`src/rtl/miriscv_lsu.sv`:
```
// Load-store unit: turns decoder memory controls into a req/gnt/rvalid data-memory
// transaction, with byte enables, store-data replication and load-data extension.
module miriscv_lsu (
   input  logic        clk_i,
   input  logic        arstn_i,
   input  logic        lsu_req_i,
   input  logic        lsu_we_i,
   input  logic [2:0]  lsu_size_i,
   input  logic [31:0] lsu_addr_i,
   input  logic [31:0] lsu_data_i,
   output logic [31:0] lsu_data_o,
   output logic        lsu_stall_req_o,
   output logic        lsu_misaligned_o,
   output logic        data_req_o,
   output logic        data_we_o,
   output logic [3:0]  data_be_o,
   output logic [31:0] data_addr_o,
   output logic [31:0] data_wdata_o,
   input  logic        data_gnt_i,
   input  logic        data_rvalid_i,
   input  logic [31:0] data_rdata_i
);
   localparam logic [2:0] LDST_B  = 3'd0;
   localparam logic [2:0] LDST_H  = 3'd1;
   localparam logic [2:0] LDST_W  = 3'd2;
   localparam logic [2:0] LDST_BU = 3'd4;
   localparam logic [2:0] LDST_HU = 3'd5;

   typedef enum logic [1:0] {IDLE, WAIT_GNT, WAIT_RVALID} state_t;

   state_t      state_reg;
   logic        we_reg;
   logic [2:0]  size_reg;
   logic [1:0]  off_reg;
   logic [29:0] addr_reg;
   logic [3:0]  be_reg;
   logic [31:0] wdata_reg;
   logic [31:0] data_reg;

   logic        illegal;
   logic [3:0]  be_next;
   logic [31:0] wdata_next;
   logic        idle;
   logic        issue;
   logic        rvalid_done;
   logic        done;
   logic [7:0]  byte_sel;
   logic [15:0] half_sel;
   logic [31:0] load_fmt;

   always_comb begin
      illegal    = 1'b0;
      be_next    = 4'b0000;
      wdata_next = lsu_data_i;
      case (lsu_size_i)
         LDST_B, LDST_BU: begin
            be_next    = 4'b0001 << lsu_addr_i[1:0];
            wdata_next = {4{lsu_data_i[7:0]}};
         end
         LDST_H, LDST_HU: begin
            illegal    = lsu_addr_i[0];
            be_next    = 4'b0011 << {lsu_addr_i[1], 1'b0};
            wdata_next = {2{lsu_data_i[15:0]}};
         end
         LDST_W: begin
            illegal    = |lsu_addr_i[1:0];
            be_next    = 4'b1111;
         end
         default: illegal = 1'b1;
      endcase
   end

   assign idle        = (state_reg == IDLE);
   assign issue       = idle && lsu_req_i && !illegal;
   assign rvalid_done = (state_reg == WAIT_RVALID) && data_rvalid_i;
   assign done        = (issue && data_gnt_i && lsu_we_i)
                     || ((state_reg == WAIT_GNT) && data_gnt_i && we_reg)
                     || rvalid_done;

   // Status outputs are masked while reset is held, even though inputs may be live.
   assign lsu_stall_req_o  = arstn_i && lsu_req_i && !illegal && !done;
   assign lsu_misaligned_o = arstn_i && idle && lsu_req_i && illegal;
   assign data_req_o       = arstn_i && (issue || (state_reg == WAIT_GNT));

   // First request cycle drives straight from the inputs; afterwards from the capture.
   assign data_we_o    = idle ? lsu_we_i   : we_reg;
   assign data_be_o    = idle ? be_next    : be_reg;
   assign data_addr_o  = idle ? {lsu_addr_i[31:2], 2'b00} : {addr_reg, 2'b00};
   assign data_wdata_o = idle ? wdata_next : wdata_reg;

   assign byte_sel = data_rdata_i[{off_reg, 3'b000} +: 8];
   assign half_sel = data_rdata_i[{off_reg[1], 4'b0000} +: 16];

   always_comb begin
      load_fmt = data_rdata_i;
      case (size_reg)
         LDST_B:  load_fmt = {{24{byte_sel[7]}}, byte_sel};
         LDST_BU: load_fmt = {24'd0, byte_sel};
         LDST_H:  load_fmt = {{16{half_sel[15]}}, half_sel};
         LDST_HU: load_fmt = {16'd0, half_sel};
         default: load_fmt = data_rdata_i;
      endcase
   end

   assign lsu_data_o = rvalid_done ? load_fmt : data_reg;

   always_ff @(posedge clk_i or negedge arstn_i) begin
      if (!arstn_i) begin
         state_reg <= IDLE;
         we_reg    <= 1'b0;
         size_reg  <= 3'd0;
         off_reg   <= 2'd0;
         addr_reg  <= 30'd0;
         be_reg    <= 4'd0;
         wdata_reg <= 32'd0;
         data_reg  <= 32'd0;
      end else begin
         case (state_reg)
            IDLE: begin
               if (issue) begin
                  we_reg    <= lsu_we_i;
                  size_reg  <= lsu_size_i;
                  off_reg   <= lsu_addr_i[1:0];
                  addr_reg  <= lsu_addr_i[31:2];
                  be_reg    <= be_next;
                  wdata_reg <= wdata_next;
                  if (!data_gnt_i)
                     state_reg <= WAIT_GNT;
                  else if (!lsu_we_i)
                     state_reg <= WAIT_RVALID;
               end
            end
            WAIT_GNT: begin
               if (data_gnt_i)
                  state_reg <= we_reg ? IDLE : WAIT_RVALID;
            end
            WAIT_RVALID: begin
               if (data_rvalid_i) begin
                  data_reg  <= load_fmt;
                  state_reg <= IDLE;
               end
            end
            default: state_reg <= IDLE;
         endcase
      end
   end
endmodule

```
`config.mk`:
```
export PLATFORM = asap7
export DESIGN_NAME = miriscv_lsu
export DESIGN_NICKNAME = d
export VERILOG_FILES = /design/src/rtl/miriscv_lsu.sv
export SDC_FILE = /design/constraint.sdc
export NUM_CORES = 1
export LEC_CHECK = 0
export BUFFER_PORTS_ARGS = -buffer_cell BUFx2_ASAP7_75t_R
export CAP_MARGIN = 40
export CORE_ASPECT_RATIO = 2
export CORE_MARGIN = 0.5
export CORE_UTILIZATION = 49
export CORNER = BC
export CTS_CLUSTER_DIAMETER = 10
export DETAILED_ROUTE_END_ITERATION = 10
export HOLD_SLACK_MARGIN = 10.0
export PLACE_DENSITY = 0.8
export SYNTH_ARGS = -nofsm -noshare
export SYNTH_HDL_FRONTEND = slang
export SYNTH_SLANG_ARGS = --single-unit
```
`constraint.sdc`:
```
# times in ps, capacitances in fF
create_clock -name clk_i -period 172 [get_ports clk_i]
set_clock_uncertainty 5 [all_clocks]
set_input_delay 17.2 -clock clk_i [delete_from_list [all_inputs] [get_ports clk_i]]
set_output_delay 17.2 -clock clk_i [all_outputs]
set_load 2 [all_outputs]
```
==> metrics.txt, run 1 <==
# TYPE chip_impl_metric gauge
chip_impl_metric{name="clockBufferDepth",unit=""} 2
chip_impl_info{name="most-common-layout-cells",value="BUFx2_ASAP7_75t_R, BUFx3_ASAP7_75t_R, AO21x1_ASAP7_75t_R, DFFASRHQNx1_ASAP7_75t_R, TIEHIx1_ASAP7_75t_R"} 1
chip_impl_info{name="cp-end-kind",value="output port"} 1
chip_impl_metric{name="detail_route.drc_violations",unit=""} 0
chip_impl_info{name="tritoncts_clock_tree",value="built"} 1
chip_impl_metric{name="synth-seq-area-share",unit="%"} 42.3
chip_impl_metric{name="post-dp-hpwl",unit="um"} 1800
chip_impl_metric{name="wl_m4",unit="um"} 336
chip_impl_metric{name="worst_slack",unit="ps"} -87.1
chip_impl_metric{name="row_count",unit=""} 72
chip_impl_metric{name="ys_seq_elements",unit=""} 106
chip_impl_metric{name="critical_path.n_buffers_inverters",unit=""} 1
chip_impl_metric{name="min_delay_path_depth",unit=""} 5
chip_impl_metric{name="pwr-share-comb",unit="%"} 57.2
chip_impl_metric{name="finalWirelength",unit="um"} 3330
chip_impl_metric{name="grt_pass1_vias",unit=""} 9293
chip_impl_metric{name="grt_pass1_wl",unit="um"} 4750
chip_impl_metric{name="finalCoreUtilization",unit="%"} 85.1
chip_impl_metric{name="timing.critical_path.fanout_max",unit=""} 8
chip_impl_metric{name="fmax",unit="GHz"} 3.86
chip_impl_metric{name="post_synth_inst_count",unit=""} 683
chip_impl_metric{name="ys.warnings.count",unit=""} 1
chip_impl_metric{name="ios",unit=""} 209
chip_impl_metric{name="cap_violations",unit=""} 0
chip_impl_metric{name="detailedRoute.firstIterationViolations",unit=""} 174
chip_impl_metric{name="setup_tns",unit="ps"} -10415
chip_impl_info{name="worst_hold_path.endpoint",value="data_reg[9]$_DFFE_PN0P_"} 1
chip_impl_metric{name="cts_made_buffers",unit=""} 9
chip_impl_info{name="result_of_the_run",value="finished, violations left"} 1
chip_impl_metric{name="number_of_buffers_inserted_by_port_buffering",unit=""} 206
chip_impl_metric{name="preCtsSetupSlack",unit="ps"} -32.9
chip_impl_metric{name="grt_max_degree",unit=""} 49
chip_impl_metric{name="power.density",unit="nW/um2"} 34000
chip_impl_metric{name="route.vias.total",unit=""} 9924
chip_impl_info{name="violations",value="negative setup slack"} 1
chip_impl_metric{name="power.switching_fraction",unit="%"} 37.9
chip_impl_metric{name="fp.coreArea",unit="um2"} 190
chip_impl_metric{name="tightest_slew",unit="ps"} 157
chip_impl_metric{name="num-fill-cells",unit=""} 690
chip_impl_metric{name="initial_utilization",unit="%"} 50.0
chip_impl_metric{name="floorplan.die_area",unit="um2"} 224
chip_impl_metric{name="power.ir.vdd_worst",unit="mV"} 12.2
chip_impl_metric{name="ys_types",unit=""} 29
chip_impl_metric{name="detail_route.wl_per_cell",unit="um"} 2.24
chip_impl_metric{name="worst_ep_required_time",unit="ps"} 150
chip_impl_info{name="timing.hold.worst.start",value="data_rvalid_i"} 1
chip_impl_metric{name="grt_remaining_overflow",unit=""} 0
chip_impl_metric{name="antenna_violating_nets_post_route",unit=""} 0
chip_impl_metric{name="fin_crit",unit="ps"} 259
chip_impl_info{name="family_of_cells_with_the_greatest_summed_delay_on_the_critical_path",value="compound AO/OA/AOI/OAI gates"} 1
chip_impl_metric{name="setup_viol",unit=""} 206
chip_impl_metric{name="internal_power",unit="mW"} 3.42
chip_impl_metric{name="die_height",unit="um"} 20.7
chip_impl_metric{name="reg2reg_setup_slack",unit="ps"} -50
chip_impl_metric{name="power.switching",unit="mW"} 2.09
chip_impl_metric{name="cp_slowest_stage_delay",unit="ps"} 62
chip_impl_metric{name="vias_per_instance",unit=""} 6.69
chip_impl_metric{name="wl_m3",unit="um"} 1900
chip_impl_metric{name="clk_latency",unit="ps"} 51
chip_impl_metric{name="post-route-period-util",unit="%"} 151
chip_impl_metric{name="gp_routability_congestion",unit=""} 0.562
chip_impl_metric{name="worst_r2r_path_depth",unit=""} 9
chip_impl_metric{name="layout.area.seq",unit="um2"} 40.2
chip_impl_metric{name="cts_htree_levels",unit=""} 3
chip_impl_info{name="clk_root_buffer_cell",value="BUFx4_ASAP7_75t_R"} 1
chip_impl_info{name="min-delay-path-class",value="input port to flop"} 1
chip_impl_info{name="critical_path.reg2reg.startpoint",value="state_reg[1]$_DFFE_PN0P_"} 1
chip_impl_metric{name="syn-cell-area",unit="um2"} 94.9
chip_impl_info{name="cp_slowest_cell",value="DFFASRHQNx1_ASAP7_75t_R"} 1
chip_impl_metric{name="layout-drive-gt1-share",unit="%"} 67.5
chip_impl_info{name="kind_of_start_point_of_the_critical_path",value="flop"} 1
chip_impl_metric{name="die_width",unit="um"} 10.8
chip_impl_metric{name="wl_m2",unit="um"} 851
chip_impl_metric{name="track_usage",unit="%"} 16.8
chip_impl_metric{name="pwr-share-seq",unit="%"} 32.3
chip_impl_info{name="worstSetupPathType",value="flop to output port"} 1
chip_impl_info{name="regToRegEndpoint",value="addr_reg[14]$_DFFE_PN0P_"} 1
chip_impl_metric{name="synthToLayoutAreaGrowth",unit="%"} 70.4
chip_impl_metric{name="data_arrival_time_at_the_worst_slack_endpoint",unit="ps"} 237
chip_impl_metric{name="mean_syn_cell_area",unit="um2"} 0.139
chip_impl_metric{name="crit_cells",unit=""} 5
chip_impl_metric{name="tritoncts_num_sinks",unit=""} 106
chip_impl_metric{name="timing.max_slew.rel_slack",unit="%"} 51.0
chip_impl_metric{name="timing_hold_violations_final",unit=""} 0
chip_impl_metric{name="finalHoldWorstSlack",unit="ps"} 10.9
chip_impl_info{name="cp_cell_sequence",value="AND2x4, AO221x1, OA211x2, OA21x2, BUFx3"} 1
chip_impl_metric{name="num_antenna_cells",unit=""} 0
chip_impl_metric{name="timing.final.max_slew_violations",unit=""} 0
chip_impl_metric{name="firstDrtPassIters",unit=""} 4
chip_impl_info{name="unrepaired_setup_endpoints_after_global_routing",value="yes"} 1
chip_impl_metric{name="p_leak",unit="nW"} 98.1
chip_impl_metric{name="layout.nets",unit=""} 1440
chip_impl_metric{name="pwr-share-clk",unit="%"} 10.5
chip_impl_metric{name="multi_input_comb_area",unit="um2"} 56.7
chip_impl_metric{name="clk_pin_slew_worst_paths",unit="ps"} 23
chip_impl_metric{name="totalPowerFinal",unit="mW"} 5.51
chip_impl_info{name="layout.cells.most_common",value="BUFx2_ASAP7_75t_R"} 1
## routing by layer
metal	share of wire, %	track usage [%]	up-vias
M1	-	-	3527
M4	10	3.66	227
M2	26	30.3	5271
M7	0	0	-
M6	0	0	0
M5	7.2	7.76	0
M3	57	39.2	899
## final cells by class
type / count / share of cell area (%)
Inverter: 13 / 0.397
Clock buffer: 12 / 0.964
Sequential cell: 106 / 24.8
Timing Repair Buffer: 588 / 32.9
Clock inverter: 4 / 0.352
Multi-Input combinational cell: 509 / 35.0
Tie cell: 108 / 2.92
Tap cell: 144 / 2.60
## worst min-delay path, delay by kind of cell
family                 cells  cell delay (ps)
AO/OA/AOI/OAI              1                9
buffers and inverters      3               34
AND/OR/NAND/NOR            1               19
## how the worst max path moves through the flow
| stage | start | endpoint | slack (ps) |
|---|---|---|---|
| 6_report | off_reg[1]$_DFFE_PN0P_ | lsu_data_o[25] | -87 |
| 5_1_grt | off_reg[1]$_DFFE_PN0P_ | lsu_data_o[25] | -92 |
| 4_1_cts | off_reg[1]$_DFFE_PN0P_ | lsu_data_o[6] | -85 |
| 3_5_place_dp | off_reg[1]$_DFFE_PN0P_ | lsu_data_o[20] | -33 |
| 3_3_place_gp | off_reg[1]$_DFFE_PN0P_ | lsu_data_o[20] | -31 |
| 2_1_floorplan | off_reg[1]$_DFFE_PN0P_ | lsu_data_o[20] | -14 |
## what timing repair did
item,CTS,global route
setup buffers,20,12
gates resized for setup,240,107
hold buffers,243,20
endpoints found under the hold margin,116,20
endpoints found under the setup margin,204,206
pin swaps,27,25
gates cloned,24,2
## cell usage after synthesis, drive strengths merged
cell	count	area, um2
OA22	1	0.146
AO221	5	0.729
NAND2	72	6.36
AND5	1	0.117
AND3	9	0.787
OR3	2	0.175
OAI21	1	0.117
TIELO	1	0.0437
NOR2	98	8.57
AO222	3	0.525
TIEHI	1	0.0437
OA31	2	0.437
AOI22	17	2.48
AOI211	2	0.350
OR4	2	0.204
OA21	78	7.96
BUF	56	5.66
AO211	1	0.233
DFFASRHQN	106	40.2
AO21	163	14.8
AND2	42	3.67
OR2	1	0.0875
INV	13	0.569
OA211	6	0.700
## through the flow
stage	area, um2	instances
2_1_floorplan	100	789
3_3_place_gp	121	1155
3_5_place_dp	121	1155
4_1_cts	154	1456
5_1_grt	162	1484
6_report	162	1484
## power groups by stage
stage	Sequential (mW)	Clock (mW)	Combinational, mW
2_1_floorplan	1.62	0	1.65
3_3_place_gp	1.65	0	2.25
3_5_place_dp	1.65	0	2.27
4_1_cts	1.70	0.575	2.87
5_1_grt	1.79	0.600	3.23
6_report	1.78	0.578	3.15
## cell families after synthesis
| group | after synthesis | share of synthesized area (%) |
|---|---|---|
| simple gates | 227 | 21.0 |
| buf+inv | 69 | 6.56 |
| flops | 106 | 42.3 |
| other cells | 2 | 0.0922 |
| compound gates | 279 | 30.0 |
Power figures use the tool's default switching activity.
==> run 2: changes to the inputs <==
--- a/config.mk
+++ b/config.mk
@@ -7,14 +7,16 @@
 export LEC_CHECK = 0
 export BUFFER_PORTS_ARGS = -buffer_cell BUFx2_ASAP7_75t_R
 export CAP_MARGIN = 40
+export CELL_PAD_IN_SITES_DETAIL_PLACEMENT = 2
+export CELL_PAD_IN_SITES_GLOBAL_PLACEMENT = 2
 export CORE_ASPECT_RATIO = 2
 export CORE_MARGIN = 0.5
-export CORE_UTILIZATION = 49
+export CORE_UTILIZATION = 31
 export CORNER = BC
 export CTS_CLUSTER_DIAMETER = 10
 export DETAILED_ROUTE_END_ITERATION = 10
 export HOLD_SLACK_MARGIN = 10.0
-export PLACE_DENSITY = 0.8
+export PLACE_DENSITY = 0.79
 export SYNTH_ARGS = -nofsm -noshare
 export SYNTH_HDL_FRONTEND = slang
 export SYNTH_SLANG_ARGS = --single-unit
==> metrics.txt, run 2 (synthesized netlist as in run 1, its figures left out) <==
# TYPE chip_impl_metric gauge
chip_impl_info{name="result_of_the_run",value="finished, violations left"} 1
chip_impl_info{name="violations",value="negative setup slack"} 1
chip_impl_metric{name="post-route-period-util",unit="%"} 144
chip_impl_metric{name="num-fill-cells",unit=""} 2077
chip_impl_metric{name="layout-drive-gt1-share",unit="%"} 67.6
chip_impl_metric{name="totalPowerFinal",unit="mW"} 5.68
chip_impl_metric{name="detail_route.wl_per_cell",unit="um"} 2.76
chip_impl_metric{name="setup_viol",unit=""} 199
chip_impl_info{name="critical_path.reg2reg.startpoint",value="state_reg[0]$_DFFE_PN0P_"} 1
chip_impl_metric{name="timing_hold_violations_final",unit=""} 0
chip_impl_info{name="regToRegEndpoint",value="addr_reg[18]$_DFFE_PN0P_"} 1
chip_impl_metric{name="grt_pass1_wl",unit="um"} 5890
chip_impl_info{name="layout.cells.most_common",value="BUFx2_ASAP7_75t_R"} 1
chip_impl_metric{name="multi_input_comb_area",unit="um2"} 57.3
chip_impl_metric{name="pwr-share-seq",unit="%"} 31.7
chip_impl_metric{name="die_width",unit="um"} 13.4
chip_impl_metric{name="cts_made_buffers",unit=""} 9
chip_impl_metric{name="fmax",unit="GHz"} 4.04
chip_impl_info{name="worstSetupPathType",value="flop to output port"} 1
chip_impl_info{name="cp-end-kind",value="output port"} 1
chip_impl_metric{name="row_count",unit=""} 91
chip_impl_metric{name="clk_pin_slew_worst_paths",unit="ps"} 16
chip_impl_info{name="clk_root_buffer_cell",value="BUFx8_ASAP7_75t_R"} 1
chip_impl_metric{name="setup_tns",unit="ps"} -9715
chip_impl_metric{name="timing.critical_path.fanout_max",unit=""} 8
chip_impl_metric{name="antenna_violating_nets_post_route",unit=""} 0
chip_impl_metric{name="die_height",unit="um"} 25.7
chip_impl_metric{name="clk_latency",unit="ps"} 46
chip_impl_metric{name="number_of_buffers_inserted_by_port_buffering",unit=""} 206
chip_impl_metric{name="pwr-share-comb",unit="%"} 56.5
chip_impl_metric{name="worst_r2r_path_depth",unit=""} 8
chip_impl_metric{name="timing.final.max_slew_violations",unit=""} 0
chip_impl_metric{name="timing.max_slew.rel_slack",unit="%"} 17.4
chip_impl_metric{name="detailedRoute.firstIterationViolations",unit=""} 129
chip_impl_metric{name="power.ir.vdd_worst",unit="mV"} 8.75
chip_impl_info{name="kind_of_start_point_of_the_critical_path",value="flop"} 1
chip_impl_metric{name="grt_remaining_overflow",unit=""} 0
chip_impl_metric{name="worst_ep_required_time",unit="ps"} 150
chip_impl_metric{name="layout.area.seq",unit="um2"} 40.2
chip_impl_metric{name="post-dp-hpwl",unit="um"} 2170
chip_impl_metric{name="tritoncts_num_sinks",unit=""} 106
chip_impl_metric{name="fp.coreArea",unit="um2"} 303
chip_impl_metric{name="power.switching_fraction",unit="%"} 38.6
chip_impl_metric{name="firstDrtPassIters",unit=""} 4
chip_impl_metric{name="p_leak",unit="nW"} 96.9
chip_impl_metric{name="clockBufferDepth",unit=""} 2
chip_impl_metric{name="detail_route.drc_violations",unit=""} 0
chip_impl_metric{name="vias_per_instance",unit=""} 6.52
chip_impl_metric{name="track_usage",unit="%"} 14.1
chip_impl_metric{name="route.vias.total",unit=""} 9638
chip_impl_metric{name="synthToLayoutAreaGrowth",unit="%"} 69.6
chip_impl_metric{name="cts_htree_levels",unit=""} 3
chip_impl_metric{name="power.switching",unit="mW"} 2.20
chip_impl_metric{name="pwr-share-clk",unit="%"} 11.8
chip_impl_metric{name="tightest_slew",unit="ps"} 264
chip_impl_metric{name="grt_max_degree",unit=""} 90
chip_impl_metric{name="reg2reg_setup_slack",unit="ps"} -51
chip_impl_info{name="tritoncts_clock_tree",value="built"} 1
chip_impl_metric{name="layout.nets",unit=""} 1396
chip_impl_metric{name="worst_slack",unit="ps"} -75.5
chip_impl_metric{name="data_arrival_time_at_the_worst_slack_endpoint",unit="ps"} 225
chip_impl_metric{name="cap_violations",unit=""} 0
chip_impl_metric{name="num_antenna_cells",unit=""} 0
chip_impl_metric{name="preCtsSetupSlack",unit="ps"} -36.1
chip_impl_metric{name="finalWirelength",unit="um"} 4080
chip_impl_metric{name="floorplan.die_area",unit="um2"} 344
chip_impl_info{name="min-delay-path-class",value="input port to async pin"} 1
chip_impl_metric{name="initial_utilization",unit="%"} 31.4
chip_impl_info{name="unrepaired_setup_endpoints_after_global_routing",value="yes"} 1
chip_impl_metric{name="gp_routability_congestion",unit=""} 0.554
chip_impl_metric{name="internal_power",unit="mW"} 3.49
chip_impl_metric{name="fin_crit",unit="ps"} 247
chip_impl_metric{name="power.density",unit="nW/um2"} 35300
chip_impl_metric{name="ios",unit=""} 209
chip_impl_info{name="most-common-layout-cells",value="BUFx2_ASAP7_75t_R, BUFx3_ASAP7_75t_R, AO21x1_ASAP7_75t_R, DFFASRHQNx1_ASAP7_75t_R, TIEHIx1_ASAP7_75t_R"} 1
chip_impl_metric{name="grt_pass1_vias",unit=""} 9760
-- run 2: layout make-up --
| cell class | instances | share of cell area (%) |
|---|---|---|
| tap | 182 | 3.30 |
| clock inverter | 6 | 0.480 |
| tie | 108 | 2.93 |
| clock buffer | 10 | 1.12 |
| inverter | 13 | 0.398 |
| multi-input combinational | 509 | 35.6 |
| timing repair buffer | 544 | 31.2 |
| sequential | 106 | 25.0 |
-- run 2: routing by layer --
| metal | share of wire, % | GRT usage (%) | wire, um | vias up |
|---|---|---|---|---|
| M1 | - | - | - | 3439 |
| M2 | 32 | 25.5 | 1310 | 5545 |
| M3 | 59 | 34.6 | 2400 | 534 |
| M4 | 6.5 | 3.93 | 265 | 120 |
| M5 | 2.8 | 3.24 | 116 | 0 |
| M6 | 0 | 0 | 0 | 0 |
| M7 | 0 | 0 | 0 | - |
-- run 2: worst max path at each step --
stage | slack [ps] | depth (start not counted) | start | end
after floorplan | -14 | 6 | off_reg[1]$_DFFE_PN0P_ | lsu_data_o[20]
after global placement | -34 | 5 | off_reg[1]$_DFFE_PN0P_ | lsu_data_o[20]
after detailed placement | -36 | 5 | off_reg[1]$_DFFE_PN0P_ | lsu_data_o[20]
after CTS | -76 | 6 | off_reg[1]$_DFFE_PN0P_ | lsu_data_o[10]
after global routing | -81 | 6 | off_reg[1]$_DFFE_PN0P_ | lsu_data_o[22]
final | -75 | 6 | off_reg[1]$_DFFE_PN0P_ | lsu_data_o[17]
-- run 2: timing repair --
action | CTS | global route
setup endpoints to repair | 204 | 204
hold buffers | 215 | 1
gates resized for setup | 306 | 63
hold endpoints to repair | 188 | 7
setup buffers | 18 | 10
pin swaps | 32 | 19
gates cloned | 33 | 1
-- run 2: metrics by stage --
| stage | utilization (%) | cell area [um2] | hold WS [ps] | instances |
|---|---|---|---|---|
| after CTS | 51.9 | 157 | 10.2 | 1472 |
| after floorplan | - | 100 | -4.70 | 789 |
| final | 53.2 | 161 | 7.68 | 1478 |
| after detailed placement | 40.2 | 122 | 28.9 | 1190 |
| after global placement | 40.2 | 122 | 28.2 | 1190 |
| after global routing | 53.2 | 161 | 11.9 | 1478 |
-- run 2: power by group through the flow --
stage / clock network (mW) / logic (mW) / registers (mW)
5_1_grt: 0.697 / 3.31 / 1.82
3_3_place_gp: 0 / 2.28 / 1.66
6_report: 0.669 / 3.21 / 1.80
2_1_floorplan: 0 / 1.65 / 1.62
4_1_cts: 0.677 / 3.02 / 1.74
3_5_place_dp: 0 / 2.30 / 1.66
-- run 2: critical path: stages, from the launching register on --
cell                     delay, ps
DFFASRHQNx1_ASAP7_75t_R         43
BUFx6f_ASAP7_75t_R              18
AND2x4_ASAP7_75t_R              15
AO221x1_ASAP7_75t_R             25
OA211x2_ASAP7_75t_R             37
OA21x2_ASAP7_75t_R              24
BUFx3_ASAP7_75t_R               14
==> run 3: changes to the inputs <==
--- a/constraint.sdc
+++ b/constraint.sdc
@@ -3,4 +3,4 @@
 set_clock_uncertainty 5 [all_clocks]
 set_input_delay 17.2 -clock clk_i [delete_from_list [all_inputs] [get_ports clk_i]]
 set_output_delay 17.2 -clock clk_i [all_outputs]
-set_load 2 [all_outputs]
+set_load 1 [all_outputs]
==> metrics.txt, run 3 (synthesized netlist as in run 1, its figures left out) <==
# TYPE chip_impl_metric gauge
chip_impl_info{name="clk_root_buffer_cell",value="BUFx8_ASAP7_75t_R"} 1
chip_impl_info{name="unrepaired_setup_endpoints_after_global_routing",value="yes"} 1
chip_impl_metric{name="fp.coreArea",unit="um2"} 303
chip_impl_metric{name="grt_pass1_vias",unit=""} 9721
chip_impl_metric{name="setup_viol",unit=""} 198
chip_impl_metric{name="num_antenna_cells",unit=""} 0
chip_impl_metric{name="post-route-period-util",unit="%"} 143
chip_impl_metric{name="layout.area.seq",unit="um2"} 40.2
chip_impl_info{name="most-common-layout-cells",value="BUFx2_ASAP7_75t_R, AO21x1_ASAP7_75t_R, DFFASRHQNx1_ASAP7_75t_R, TIEHIx1_ASAP7_75t_R, BUFx3_ASAP7_75t_R"} 1
chip_impl_metric{name="pwr-share-seq",unit="%"} 32.8
chip_impl_metric{name="clk_pin_slew_worst_paths",unit="ps"} 18
chip_impl_metric{name="cts_made_buffers",unit=""} 9
chip_impl_metric{name="multi_input_comb_area",unit="um2"} 53.0
chip_impl_metric{name="worst_slack",unit="ps"} -74.8
chip_impl_info{name="layout.cells.most_common",value="BUFx2_ASAP7_75t_R"} 1
chip_impl_metric{name="synthToLayoutAreaGrowth",unit="%"} 64.0
chip_impl_metric{name="ios",unit=""} 209
chip_impl_metric{name="final_cell_count_no_fill",unit=""} 1478
chip_impl_metric{name="fmax",unit="GHz"} 4.05
chip_impl_metric{name="detail_route.wl_per_cell",unit="um"} 2.64
chip_impl_info{name="cp_cell_sequence",value="BUFx6f, BUFx3, AND2x2, AO21x1, AO222x2, OA21x2, BUFx2"} 1
chip_impl_info{name="min-delay-path-class",value="input port to flop"} 1
chip_impl_metric{name="pwr-share-comb",unit="%"} 54.0
chip_impl_info{name="cp-end-kind",value="output port"} 1
chip_impl_metric{name="internal_power",unit="mW"} 3.34
chip_impl_metric{name="data_arrival_time_at_the_worst_slack_endpoint",unit="ps"} 225
chip_impl_metric{name="placed_cells",unit=""} 1200
chip_impl_info{name="violations",value="negative setup slack"} 1
chip_impl_info{name="tritoncts_clock_tree",value="built"} 1
chip_impl_metric{name="antenna_violating_nets_post_route",unit=""} 0
chip_impl_metric{name="gp_routability_congestion",unit=""} 0.547
chip_impl_info{name="worstSetupPathType",value="flop to output port"} 1
chip_impl_metric{name="timing.final.max_slew_violations",unit=""} 0
chip_impl_metric{name="number_of_buffers_inserted_by_port_buffering",unit=""} 206
chip_impl_metric{name="timing.max_slew.rel_slack",unit="%"} 65.3
chip_impl_metric{name="grt_pass1_wl",unit="um"} 5760
chip_impl_metric{name="route.vias.total",unit=""} 9533
chip_impl_metric{name="grt_max_degree",unit=""} 62
chip_impl_metric{name="power.density",unit="nW/um2"} 33900
chip_impl_metric{name="power.switching_fraction",unit="%"} 36.8
chip_impl_metric{name="post-dp-hpwl",unit="um"} 2230
chip_impl_metric{name="clockBufferDepth",unit=""} 2
chip_impl_metric{name="detail_route.drc_violations",unit=""} 0
chip_impl_metric{name="layout.nets",unit=""} 1396
chip_impl_metric{name="wl_m3",unit="um"} 2330
chip_impl_metric{name="cap_violations",unit=""} 0
chip_impl_metric{name="finalWirelength",unit="um"} 3900
chip_impl_metric{name="row_count",unit=""} 91
chip_impl_metric{name="wl_m2",unit="um"} 1210
chip_impl_metric{name="clk_latency",unit="ps"} 45
chip_impl_metric{name="wl_m4",unit="um"} 240
chip_impl_metric{name="finalCoreUtilization",unit="%"} 51.5
chip_impl_metric{name="timing.critical_path.fanout_max",unit=""} 6
chip_impl_metric{name="cp_slowest_stage_delay",unit="ps"} 44
chip_impl_info{name="result_of_the_run",value="finished, violations left"} 1
chip_impl_metric{name="num-fill-cells",unit=""} 2092
chip_impl_metric{name="cts_htree_levels",unit=""} 3
chip_impl_metric{name="floorplan.die_area",unit="um2"} 344
chip_impl_metric{name="power.switching",unit="mW"} 1.94
chip_impl_metric{name="worst_ep_required_time",unit="ps"} 150
chip_impl_metric{name="tightest_slew",unit="ps"} 111
chip_impl_metric{name="critical_path.n_buffers_inverters",unit=""} 3
chip_impl_metric{name="tritoncts_num_sinks",unit=""} 106
chip_impl_metric{name="initial_utilization",unit="%"} 31.4
chip_impl_metric{name="grt_remaining_overflow",unit=""} 0
chip_impl_metric{name="fin_crit",unit="ps"} 247
chip_impl_metric{name="pwr-share-clk",unit="%"} 13.2
chip_impl_metric{name="power.ir.vdd_worst",unit="mV"} 7.05
chip_impl_metric{name="die_height",unit="um"} 25.7
chip_impl_info{name="family_of_cells_with_the_greatest_summed_delay_on_the_critical_path",value="compound AO/OA/AOI/OAI gates"} 1
chip_impl_metric{name="layout-drive-gt1-share",unit="%"} 62.4
chip_impl_metric{name="p_leak",unit="nW"} 90.5
chip_impl_metric{name="firstDrtPassIters",unit=""} 4
chip_impl_info{name="kind_of_start_point_of_the_critical_path",value="flop"} 1
chip_impl_metric{name="die_width",unit="um"} 13.4
chip_impl_metric{name="track_usage",unit="%"} 13.7
chip_impl_metric{name="timing_hold_violations_final",unit=""} 0
chip_impl_metric{name="detailedRoute.firstIterationViolations",unit=""} 178
chip_impl_info{name="cp_slowest_cell",value="DFFASRHQNx1_ASAP7_75t_R"} 1
chip_impl_metric{name="vias_per_instance",unit=""} 6.45
run 3: final cells by class:
| cell class | instances | share of cell area [%] |
|---|---|---|
| clock buffers | 10 | 1.16 |
| clock inverters | 6 | 0.702 |
| inverters | 13 | 0.393 |
| multi-input cells | 507 | 34.0 |
| flip-flops and latches | 106 | 25.8 |
| well taps | 182 | 3.41 |
| tie cells | 108 | 3.03 |
| repair buffers | 546 | 31.4 |
run 3: routing by layer:
metal  share of wire (%)  track usage (%)
M4                   6.2             3.47
M2                    31             25.0
M3                    60             33.2
M7                     0                0
M6                     0                0
M5                   3.1             3.89
run 3: power by group through the flow:
stage / logic [mW] / registers [mW] / clock network (mW)
after floorplan: 1.52 / 1.62 / 0
after CTS: 2.72 / 1.69 / 0.703
after global placement: 2.21 / 1.65 / 0
final: 2.85 / 1.73 / 0.695
after global routing: 2.96 / 1.74 / 0.723
after detailed placement: 2.24 / 1.66 / 0
run 3: path summary, 6_finish.rpt:
check	start	slack [ps]	cells after the start	end
max reg2reg	state_reg[0]$_DFFE_PN0P_	-44	9	wdata_reg[25]$_DFFE_PN0P_
min in group asynchronous	arstn_i	22	5	wdata_reg[21]$_DFFE_PN0P_
max	off_reg[1]$_DFFE_PN0P_	-75	7	lsu_data_o[3]
min	data_rdata_i[24]	14	4	data_reg[24]$_DFFE_PN0P_
min reg2reg	data_reg[10]$_DFFE_PN0P_	32	1	data_reg[10]$_DFFE_PN0P_
max in group asynchronous	arstn_i	90	5	addr_reg[12]$_DFFE_PN0P_
run 3: stage by stage:
| stage | power [mW] | setup WS (ps) | TNS [ps] | hold WS (ps) | instance area (um2) |
|---|---|---|---|---|---|
| final | 5.28 | -74.8 | -9072 | 14.4 | 156 |
| after global routing | 5.42 | -80.0 | -10343 | 11.7 | 156 |
| after CTS | 5.12 | -71.9 | -8055 | 10.1 | 152 |
| after detailed placement | 3.90 | -34.5 | -2153 | 16.4 | 123 |
| after global placement | 3.87 | -30.9 | -1971 | 16.3 | 123 |
| after floorplan | 3.15 | -11.9 | -131 | -4.70 | 99.9 |
run 3: worst register-to-register path, stage delays in order, from the launching register on:
cell and delay, ps:
DFFASRHQNx1_ASAP7_75t_R 53, BUFx3_ASAP7_75t_R 22, NAND2x2_ASAP7_75t_R 9, BUFx3_ASAP7_75t_R 15, AOI211x1_ASAP7_75t_R 15, BUFx6f_ASAP7_75t_R 26
BUFx6f_ASAP7_75t_R 21, BUFx12f_ASAP7_75t_R 15, NOR2x2_ASAP7_75t_R 9, AO21x1_ASAP7_75t_R 14
run 3: timing repair:
action,4_1_cts,5_1_grt
resized for setup,163,54
hold buffers,218,1
endpoints found under the hold margin,166,1
setup endpoints to repair,203,206
cloned,19,3
setup buffers,17,11
pin swaps,23,16
